--- src/rtl/ones_stream_if.sv ---
// Word-in / serial-out bundle for ones_stream_tx.
// Master side offers words and applies hold; slave side serializes.
interface ones_stream_if #(
  parameter int WIDTH = 8
);
  logic [WIDTH-1:0] tx_data;
  logic             tx_valid;
  logic             tx_ready;
  logic             hold;
  logic             data_out;
  logic             bit_valid;
  logic [1:0]       ones_mod4;
  logic             four_ones_exp;
  logic             word_done;

  modport master (
    output tx_data,
    output tx_valid,
    output hold,
    input  tx_ready,
    input  data_out,
    input  bit_valid,
    input  ones_mod4,
    input  four_ones_exp,
    input  word_done
  );

  modport slave (
    input  tx_data,
    input  tx_valid,
    input  hold,
    output tx_ready,
    output data_out,
    output bit_valid,
    output ones_mod4,
    output four_ones_exp,
    output word_done
  );
endinterface

--- src/rtl/ones_stream_tx.sv ---
// MSB-first word serializer with hold stalls, inter-word gap
// and a running mod-4 count of transmitted ones.
module ones_stream_tx #(
  parameter int WIDTH      = 8,
  parameter int GAP_CYCLES = 2
) (
  input logic          clk,
  input logic          reset,
  ones_stream_if.slave bus
);

  localparam int CW = $clog2(WIDTH + 1);

  typedef enum logic [1:0] {
    IDLE,
    SHIFT,
    GAP
  } state_t;

  state_t           state_q, state_d;
  logic [WIDTH-1:0] sh_q, sh_d;
  logic [CW-1:0]    left_q, left_d;
  logic [3:0]       gap_q, gap_d;
  logic             dout_q, dout_d;
  logic             bv_q, bv_d;
  logic             done_q, done_d;
  logic [1:0]       ones_q, ones_d;

  always_ff @(posedge clk) begin
    if (reset) begin
      state_q <= IDLE;
      sh_q    <= '0;
      left_q  <= '0;
      gap_q   <= '0;
      dout_q  <= 1'b0;
      bv_q    <= 1'b0;
      done_q  <= 1'b0;
      ones_q  <= 2'd0;
    end else begin
      state_q <= state_d;
      sh_q    <= sh_d;
      left_q  <= left_d;
      gap_q   <= gap_d;
      dout_q  <= dout_d;
      bv_q    <= bv_d;
      done_q  <= done_d;
      ones_q  <= ones_d;
    end
  end

  // left_q counts payload bits still to present after the current one
  always_comb begin
    state_d = state_q;
    sh_d    = sh_q;
    left_d  = left_q;
    gap_d   = gap_q;
    dout_d  = 1'b0;
    bv_d    = 1'b0;
    done_d  = 1'b0;
    ones_d  = ones_q + {1'b0, bv_q & dout_q};
    unique case (state_q)
      IDLE: begin
        if (bus.tx_valid) begin
          sh_d    = {bus.tx_data[WIDTH-2:0], 1'b0};
          dout_d  = bus.tx_data[WIDTH-1];
          bv_d    = 1'b1;
          left_d  = CW'(WIDTH - 1);
          state_d = SHIFT;
        end
      end
      SHIFT: begin
        if (!bus.hold) begin
          if (left_q == '0) begin
            state_d = GAP;
            done_d  = 1'b1;
            gap_d   = 4'(GAP_CYCLES - 1);
          end else begin
            dout_d = sh_q[WIDTH-1];
            bv_d   = 1'b1;
            sh_d   = sh_q << 1;
            left_d = left_q - 1'b1;
          end
        end
      end
      GAP: begin
        if (gap_q == 4'd0) begin
          state_d = IDLE;
        end else begin
          gap_d = gap_q - 4'd1;
        end
      end
      default: state_d = IDLE;
    endcase
  end

  assign bus.tx_ready      = (state_q == IDLE) && !reset;
  assign bus.data_out      = dout_q;
  assign bus.bit_valid     = bv_q;
  assign bus.word_done     = done_q;
  assign bus.ones_mod4     = ones_q;
  assign bus.four_ones_exp = (ones_q == 2'd3);

endmodule

--- src/flat_wrapper.sv ---
// flat-port wrapper written by rule: the top's interface ports become plain ports
module ones_stream_tx_flat 
#(
  parameter int WIDTH      = 8,
  parameter int GAP_CYCLES = 2
)
  (clk, reset, bus_tx_data, bus_tx_valid, bus_hold, bus_tx_ready, bus_data_out, bus_bit_valid, bus_ones_mod4, bus_four_ones_exp, bus_word_done);
  ones_stream_if #(.WIDTH(WIDTH)) bus_i ();
  input logic clk;
  input logic reset;
  input wire logic [$bits(bus_i.tx_data)-1:0] bus_tx_data;
  input wire logic [$bits(bus_i.tx_valid)-1:0] bus_tx_valid;
  input wire logic [$bits(bus_i.hold)-1:0] bus_hold;
  output wire logic [$bits(bus_i.tx_ready)-1:0] bus_tx_ready;
  output wire logic [$bits(bus_i.data_out)-1:0] bus_data_out;
  output wire logic [$bits(bus_i.bit_valid)-1:0] bus_bit_valid;
  output wire logic [$bits(bus_i.ones_mod4)-1:0] bus_ones_mod4;
  output wire logic [$bits(bus_i.four_ones_exp)-1:0] bus_four_ones_exp;
  output wire logic [$bits(bus_i.word_done)-1:0] bus_word_done;
  assign bus_i.tx_data = bus_tx_data;
  assign bus_i.tx_valid = bus_tx_valid;
  assign bus_i.hold = bus_hold;
  assign bus_tx_ready = bus_i.tx_ready;
  assign bus_data_out = bus_i.data_out;
  assign bus_bit_valid = bus_i.bit_valid;
  assign bus_ones_mod4 = bus_i.ones_mod4;
  assign bus_four_ones_exp = bus_i.four_ones_exp;
  assign bus_word_done = bus_i.word_done;
  ones_stream_tx #(.WIDTH(WIDTH), .GAP_CYCLES(GAP_CYCLES)) u_core (.clk(clk), .reset(reset), .bus(bus_i));
endmodule
--- config.mk ---
export PLATFORM = ihp-sg13g2
export DESIGN_NAME = ones_stream_tx_flat
export DESIGN_NICKNAME = d
export VERILOG_FILES = /design/src/rtl/ones_stream_if.sv /design/src/rtl/ones_stream_tx.sv /design/src/flat_wrapper.sv
export SDC_FILE = /design/constraint.sdc
export NUM_CORES = 1
export LEC_CHECK = 0
export BUFFER_PORTS_ARGS = -buffer_cell sg13g2_buf_2
export CAP_MARGIN = 20
export CORE_ASPECT_RATIO = 0.8
export CORE_MARGIN = 20
export CORE_UTILIZATION = 40
export CTS_CLUSTER_DIAMETER = 60
export CTS_CLUSTER_SIZE = 7
export DETAILED_ROUTE_END_ITERATION = 10
export GPL_TIMING_DRIVEN = 1
export SYNTH_ARGS = -nofsm -noshare
export SYNTH_HDL_FRONTEND = slang
export SYNTH_SLANG_ARGS = --single-unit
--- constraint.sdc ---
create_clock -name clk -period 1.8 [get_ports clk]
set_clock_uncertainty 0.2 [all_clocks]
set_input_delay 0.18 -clock clk [delete_from_list [all_inputs] [get_ports clk]]
set_output_delay 0.18 -clock clk [all_outputs]
set_load 0.01 [all_outputs]
=== Yosys cells after proc, flatten, opt, wreduce, memory -nomap -nowiden ===
Cells that the tools add are included.

* Output and inout bits: 7
* Register bits after elaboration: 23
* Logic and storage cells: 59

* Bitwise logic cells: 2
* Reductions and logical operators: 11
* Add/sub/neg operators: 3
* Multiplexer cells: 26
* Equality and inequality tests: 9

{| class="wikitable"
|+ Operators by type and width
! kind !! number
|-
| 4-bit 2-to-1 mux || 6
|-
| 8-bit 2-to-1 mux || 3
|-
| 4-bit case mux with 2 select lines || 2
|-
| 8-bit case mux with 2 select lines || 1
|-
| 4-bit AND reduction || 3
|-
| 4-bit logical NOT || 2
|-
| 2-bit 2-to-1 mux || 4
|-
| 2-bit inequality test, second input constant || 4
|-
| 4-bit by 1-bit subtractor with 4-bit output, second input constant || 2
|-
| 1-bit 2-to-1 mux || 7
|-
| 2-bit case mux with 3 select lines || 1
|-
| 2-bit == test, second input constant || 2
|-
| 2-bit by 1-bit inequality test with 1-bit output, second input constant || 2
|-
| 1-bit case mux with 2 select lines || 2
|-
| 2-bit nonzero test || 2
|-
| 3-bit OR reduction || 1
|-
| 2-bit by 1-bit adder with 2-bit output || 1
|-
| 2-bit by 1-bit == test with 1-bit output, second input constant || 1
|-
| 2-bit logical NOT || 1
|-
| 1-bit bitwise AND || 1
|-
| 1-bit logical AND || 1
|-
| 1-bit logical NOT || 1
|-
| 1-bit NOT || 1
|}

=== Longest topological paths before layout ===
Gate-level depths: netlist (run 1).

* Depth in word-level cells: 4
* Gate-level depth with buffers: 5
* Depth with buffers taken out: 4

=== Worst setup path before layout (run 1) ===
OpenSTA, ideal clock, no wires.

* Path type: flip-flop to flip-flop
* From: register u_core.left_q[1]
* To: register u_core.left_q[1]
* Cell stages (with the launch flop): 6
* Required time: 1,466 ps
* Arrival time: 826 ps
* Setup time: 134 ps
* Slack: 640 ps
* Path buffers: 1
* Cell sequence: dfrbpq_1 > or4_1 > nand3_1 > buf_8 > nor2b_1 > a221oi_1

* Longest elaborated chain between the ends: 4
* Elaborated cells on any way between the ends: 7

{| class="wikitable"
|+ Ends and longest elaborated chain
! element !! RTL line !! RTL
|-
| from (decl) || ones_stream_tx.sv:22 || <nowiki>logic [CW-1:0] left_q, left_d;</nowiki>
|-
| from (signal assigned) || ones_stream_tx.sv:42 || <nowiki>left_q <= left_d;</nowiki>
|-
| 4-bit by 1-bit subtractor with 4-bit output || ones_stream_tx.sv:81 || <nowiki>left_d = left_q - 1'b1;</nowiki>
|-
| 4-bit 2-to-1 mux || ones_stream_tx.sv:73 || <nowiki>if (left_q == '0) begin</nowiki>
|-
| 4-bit 2-to-1 mux || ones_stream_tx.sv:72 || <nowiki>if (!bus.hold) begin</nowiki>
|-
| 4-bit case mux with 2 select lines || ones_stream_tx.sv:61 || <nowiki>unique case (state_q)</nowiki>
|}

Parallel ways exist; a longest one is shown, timed or not. The select of a mux whose other input is x is not followed.
A chain may end at the register's enable or synchronous reset.

=== Worst setup path in the final report (run 1) ===
* From: register u_core.left_q[1]
* To: register u_core.sh_q[2]

* Longest elaborated chain between the ends: 3

{| class="wikitable"
|+ Ends and longest elaborated chain
! element !! RTL line !! RTL
|-
| 4-bit logical NOT || ones_stream_tx.sv:73 ||
|-
| 2-bit inequality test (no line) || -- ||
|-
| 4-bit AND reduction (no line) || -- ||
|-
| to (signal assigned) || ones_stream_tx.sv:32 || <nowiki>sh_q <= '0;</nowiki>
|-
| to (signal assigned) || ones_stream_tx.sv:41 || <nowiki>sh_q <= sh_d;</nowiki>
|-
| to (decl) || ones_stream_tx.sv:21 || <nowiki>logic [WIDTH-1:0] sh_q, sh_d;</nowiki>
|}

Every way passes these cells.

==> impl_metrics.ini, run 1 <==
[outcome]
status = finished, final reports clean

[final_layout]
antenna_cells = 0
drive_gt1_share_pct = 13.9
final_cell_mix = 22 x dfrbpq_1, 22 x tiehi, 18 x buf_2, 16 x nor2_1
nets = 192
area_growth_pct = 22.7

[synth]
synth_cell_types = 26
netlist.top_cell.by_area = dfrbpq_1
syn_inst = 128
ys_warn_count = 1
avgSynthCellArea_um2 = 16.2
syn_area_um2 = 2070
ys_seq_area_share_pct = 52.0
ys_ff_latch = 22
synth_area_leaders = dfrbpq_1 52%, a221oi_1 5.6%, nor2_1 5.6%, nor3_1 4.4%, o21ai_1 4.4%
ys_dominant_reg_cell = dfrbpq_1
synth_top_area_share_pct = 52.0

[sta]
worst_slew_pin_slew_ps = 219
drv_slew = 0
rsz0062_at_grt = no
min_period_ps = 1430
setup_viol = 0
finalSetupTns_ps = 0
layout_setup_ws_ps = 370
period_share_pct = 79.4
slew_headroom_pct = 91.3
max_freq_mhz = 699
drv_fanout = 0
hold_viol = 0

[floorplanning]
num_tap_cells = 0
die_x_um = 121
dieHeight_um = 104
pin_count = 19
core_um2 = 4850
num_rows = 16
die_area_um2 = 12600
start_util_pct = 42.8

[grt]
grt_pass1_wl_um = 5760
grt_overflow_total = 0
grt_use_metal3_pct = 6.40
grt_start_max_net_pins = 9
use_metal4_pct = 0
grt_pass1_vias = 1009
antenna_found_initial = 0
busiest_layer = Metal2
use_metal2_pct = 10.8
track_usage_pct = 4.16

[worst_setup_path]
required_ps = 1650
startpoint = u_core.left_q[1]
r2r_slack_ps = 370
crit_arrival_ps = 1280
reg2reg_depth = 5
r2r-start = u_core.left_q[1]
crit_path_end_kind = flip-flop
critPathKind = reg2reg
cp_max_fo = 8
startpoint_type = flip-flop
reg2reg_to = u_core.sh_q[2]

[detailed_routing]
wire_per_inst_um = 19.9
routed_wl_um = 3580
antenna_left = 0
post-route-drc-count = 0
dr_wl_metal4_um = 62
drtIter0Drc = 70
metal2_length_um = 1970
routed_via_density = 5.56
num_vias = 1000
first_pass_iters = 4
metal3WireLength_um = 1540

[clocking]
cts_inserted_buffers = 5
clk_pin_slew_worst_paths_ps = 40
clock_path_buffers = 2
clkLatencyLatePin_ps = 190
cts_resized = 0
cts-htree-levels = 2
cts-root-buf = buf_4
holdBufCountCts = 5
cts_sinks = 22
cts_setup_buffers = 0
cts_tree = built

[pwr]
p_comb_share_pct = 11.3
powerDensity_nw_per_um2 = 412
vdd_drop_max_v = 0.00485
p_int_uw = 861
p_seq_share_pct = 68.4
power_switching_uw = 188
pwr-share-clk_pct = 20.3
sw_frac_of_total_pct = 17.9
leakage_nw = 155

[place]
gp_congestion = 0.464
io_buffer_count = 18
dp_hpwl_um = 2730
dp_slack_ps = 397

[worst_hold_path]
whs_endpoint = u_core.sh_q[3]
holdCritStartpoint = bus_tx_data[2]
hold_path_class = in2reg
holdPathStages = 3

[run]
drv_cap = 0
==> power groups by stage <==
stage	clock network, mW	registers, mW	logic (mW)
after floorplan	0	0.721	0.0822
after global placement	0	0.723	0.109
after detailed placement	0	0.725	0.111
after CTS	0.221	0.716	0.118
after global routing	0.237	0.719	0.135
final	0.213	0.717	0.118
==> cell usage after synthesis, types with 4 or more instances <==
master    instances
dfrbpq_1         22
nor2_1           16
nor3_1           10
o21ai_1          10
a21oi_1           8
a221oi_1          8
inv_1             7
nand2b_1          7
nand3_1           6
nand2_1           5
and2_1            4
buf_1             4
==> state kept, by name, summed over array words and instances, names as in the netlist <==
register              count
u_core.sh_q               7
u_core.gap_q              4
u_core.left_q             4
u_core.bus.ones_mod4      2
u_core.state_q            2
u_core.bus.bit_valid      1
u_core.bus.data_out       1
u_core.bus.word_done      1
==> metrics by stage <==
step	total power [mW]	util, %	instance area, um^2	hold WS, ps	cells
finish	1.05	52.5	2540	23.5	180
floorplan	0.804	-	2230	56.6	149
global placement	0.832	49.1	2380	85.8	168
CTS	1.06	52.5	2540	17.2	180
global route	1.09	52.5	2540	34.8	180
detailed placement	0.836	49.1	2380	82.0	168
==> worst max path at each step <==
stage                                  end  slack (ps)
after floorplan           u_core.left_q[1]         640
after global placement      u_core.sh_q[5]         470
after detailed placement    u_core.sh_q[2]         400
after CTS                   u_core.sh_q[2]         380
after global routing        u_core.sh_q[6]         300
final                       u_core.sh_q[2]         370
==> worst max-delay path, stage by stage (launching register included) <==
cell	delay (ps)
dfrbpq_1	230
or4_1	270
nand3_1	80
buf_1	180
nand2b_2	150
a221oi_1	170
==> logic make-up (layout without fill, tap and decap cells) <==
group / count (synthesis) / count (layout) / synth area share [%]
simple gates: 64 / 64 / 28.0
other cells: 1 / 22 / 0.350
buf+inv: 13 / 44 / 4.81
xor+xnor: 2 / 2 / 1.40
compound gates: 26 / 26 / 13.5
flops: 22 / 22 / 52.0
==> cell type report <==
type                       instances  area, um^2
inverter                           7        38.1
multi-input combinational         92         889
sequential                        22        1080
timing repair buffer              30         296
fill                             283        2300
tie                               22         160
clock inverter                     2        10.9
clock buffer                       5        72.6
==> per-layer routing <==
| layer | part of all wire, % | up-vias |
|---|---|---|
| Metal3 | 43 | 21 |
| Metal5 | 0 | - |
| Metal4 | 1.7 | 0 |
| Metal2 | 55 | 433 |
| Metal1 | - | 546 |
No activity file was read; power rests on OpenSTA's default activity.
==> run 2, diff against run 1 <==
--- a/config.mk
+++ b/config.mk
@@ -5,6 +5,7 @@
 export SDC_FILE = /design/constraint.sdc
 export NUM_CORES = 1
 export LEC_CHECK = 0
+export ABC_AREA = 1
 export BUFFER_PORTS_ARGS = -buffer_cell sg13g2_buf_2
 export CAP_MARGIN = 20
 export CORE_ASPECT_RATIO = 0.8
==> constraint.sdc (replaced) <==
create_clock -name clk -period 1.2 [get_ports clk]
set_clock_uncertainty 0.2 [all_clocks]
set_input_delay 0.12 -clock clk [delete_from_list [all_inputs] [get_ports clk]]
set_output_delay 0.12 -clock clk [all_outputs]
set_load 0.01 [all_outputs]
==> impl_metrics.ini, run 2 <==
[pwr]
p_comb_share_pct = 13.2
p_seq_share_pct = 66.8
pwr-share-clk_pct = 19.9
total_power_mw = 1.59
vdd_drop_max_v = 0.00445
p_int_mw = 1.31
leakage_nw = 140
power_switching_uw = 285
powerDensity_nw_per_um2 = 570
sw_frac_of_total_pct = 17.9

[place]
io_buffer_count = 18
dp_hpwl_um = 2890
gp_congestion = 0.462
placed_area_um2 = 2460

[synth]
ys_seq_area_share_pct = 51.8
avgSynthCellArea_um2 = 14.8
ys_warn_count = 1
yosysMostFrequentCell = a21oi_1
synth_common_cells = 27 x a21oi_1, 22 x dfrbpq_1, 21 x nand3_1
synth_cell_types = 18
ys_ff_latch = 22
synth_area_leaders = dfrbpq_1 52%, a21oi_1 12%, nand3_1 9.2%, nand2_1 5.6%, inv_1 3.7%
ys_dominant_reg_cell = dfrbpq_1
syn_area_um2 = 2080
synth_top_area_share_pct = 51.8
syn_inst = 141
netlist.top_cell.by_area = dfrbpq_1

[worst_setup_path]
cp_max_fo = 7
required_ps = 1060
r2r-start = u_core.state_q[1]
reg2reg_depth = 6
crit_arrival_ps = 1010
cpMostUsedCell = nand2_2
cp_top_family = buffers and inverters
r2r_slack_ps = 90
cp_slowest_stage_delay_ps = 360
worstSetupEndpoint = u_core.sh_q[6]
crit_path_end_kind = flip-flop
crit_chain = dlygate4sd3_1, buf_2, nor2_2, nand2_2, nand2_2, buf_8, nand2b_1, a21oi_1
critPathKind = in2reg
startpoint = bus_hold
cp_num_buf_inv = 3
startpoint_type = primary input
reg2reg_to = u_core.sh_q[6]
slowest_stage = dlygate4sd3_1
worstSetupPathDepth = 8

[clocking]
cts-htree-levels = 2
cts_inserted_buffers = 5
cts_tree = built
clkLatencyLatePin_ps = 190
clk_pin_slew_worst_paths_ps = 40
cts_sinks = 22
cts-root-buf = buf_4
clock_path_buffers = 2

[final_layout]
drive_gt1_share_pct = 18.0
final_cell_mix = 27 x a21oi_1, 22 x tiehi, 21 x nand3_1, 21 x dfrbpq_1, 20 x buf_2
antenna_cells = 0
largest_registers = u_core.sh_q x7, u_core.gap_q x4, u_core.left_q x4
top_register = u_core.sh_q
final_common_cell = a21oi_1
area_growth_pct = 34.3
largest_reg_flops = 7
fillers = 278
final_area_um2 = 2790
nets = 223

[sta]
slew_headroom_pct = 94.2
period_share_pct = 96.0
hold_viol = 0
worst_slew_pin_slew_ps = 144
min_period_ps = 1150
drv_fanout = 0
drv_slew = 0
max_freq_mhz = 868
setup_viol = 0

[detailed_routing]
drtIter0Drc = 31
antenna_left = 0
routed_wl_um = 3710
routed_via_density = 5.03
first_pass_iters = 4
wire_per_inst_um = 17.6
num_vias = 1062
post-route-drc-count = 0

[floorplanning]
core_um2 = 4850
num_rows = 16
start_util_pct = 42.9
die_area_um2 = 12600
die_x_um = 121
num_tap_cells = 0
dieHeight_um = 105
pin_count = 19

[grt]
track_usage_pct = 4.53
grt_start_max_net_pins = 9
grt_pass1_vias = 1151
grt_pass1_wl_um = 6390
antenna_found_initial = 0
grt_overflow_total = 0

[worst_hold_path]
hold_path_class = in2reg

[outcome]
status = finished, final reports clean

[run]
drv_cap = 0
[run 2: cell count changes in the layout (fill, tap and decap cells not counted), moves of 6 or more]
cell,change
inv_1,+7
o21ai_1,-6
nand2_1,+10
a221oi_1,-8
a21oi_1,+19
nor2_1,-7
nor3_1,-9
dlygate4sd3_1,+6
nand3_1,+15
[run 2: per-layer routing]
| metal | track usage (%) | routed length, um | up-vias |
|---|---|---|---|
| Metal5 | 0 | 0 | - |
| Metal4 | 0 | 57 | 0 |
| Metal3 | 7.13 | 1630 | 14 |
| Metal2 | 11.5 | 2020 | 450 |
| Metal1 | - | - | 598 |
[run 2: layout make-up]
cell class	instances	area (um^2)	area share, %
multi-input cells	98	869	31.1
inverters	15	87.1	3.12
clock inverters	2	10.9	0.390
repair buffers	47	515	18.4
flip-flops and latches	22	1080	38.6
tie cells	22	160	5.71
clock buffers	5	72.6	2.60
[run 2: worst min path at each step]
| stage | start | to | slack (ps) | cells past startpoint |
|---|---|---|---|---|
| 2_1_floorplan | bus_tx_valid | u_core.bus.data_out | 30 | 2 |
| 3_3_place_gp | u_core.left_q[3] | u_core.left_q[3] | 70 | 2 |
| 3_5_place_dp | u_core.left_q[3] | u_core.left_q[3] | 80 | 2 |
| 4_1_cts | reset | u_core.left_q[3] | 0.7 | 4 |
| 5_1_grt | reset | u_core.bus.ones_mod4[1] | 20 | 4 |
| 6_report | reset | u_core.bus.ones_mod4[1] | 8 | 4 |
[run 2: power groups by stage]
stage / Sequential (mW) / Combinational, mW / Clock (mW)
floorplan: 1.07 / 0.113 / 0
global placement: 1.07 / 0.172 / 0
detailed placement: 1.08 / 0.176 / 0
CTS: 1.06 / 0.198 / 0.333
global route: 1.07 / 0.238 / 0.361
finish: 1.06 / 0.210 / 0.318
[run 2: worst register-to-register path: cells and delay by family (launching register included)]
family | cells | stage delay (ps)
AOI/OAI and AO/OA | 1 | 90
buffers and inverters | 2 | 240
DFF | 1 | 210
and+or+nand+nor | 3 | 240
[run 2: through the flow]
stage	setup slack, ps	utilization, %	hold slack [ps]	TNS (ps)	std cells
5_1_grt	-8.93	57.6	20.9	-28.1	211
3_5_place_dp	65.0	50.7	76.3	0	186
4_1_cts	42.4	56.1	0.694	0	204
6_report	48.5	57.6	7.86	0	211
3_3_place_gp	93.1	50.7	68.2	0	186
2_1_floorplan	185	-	34.6	0	162
[run 2: cells by family after synthesis]
group | after synthesis | synth area share [%]
AOI/OAI and AO/OA | 31 | 13.5
buffers and inverters | 20 | 6.28
xor gates and xnor gates | 2 | 1.39
DFF | 22 | 51.8
other | 1 | 0.349
and+or+nand+nor | 65 | 26.7
[run 2: timing repair]
action | CTS | global route
hold buffers | 11 | 0
setup buffers | 0 | 7
resized for setup | 0 | 7
setup endpoints to repair | 0 | 12
endpoints found under the hold margin | 12 | 0
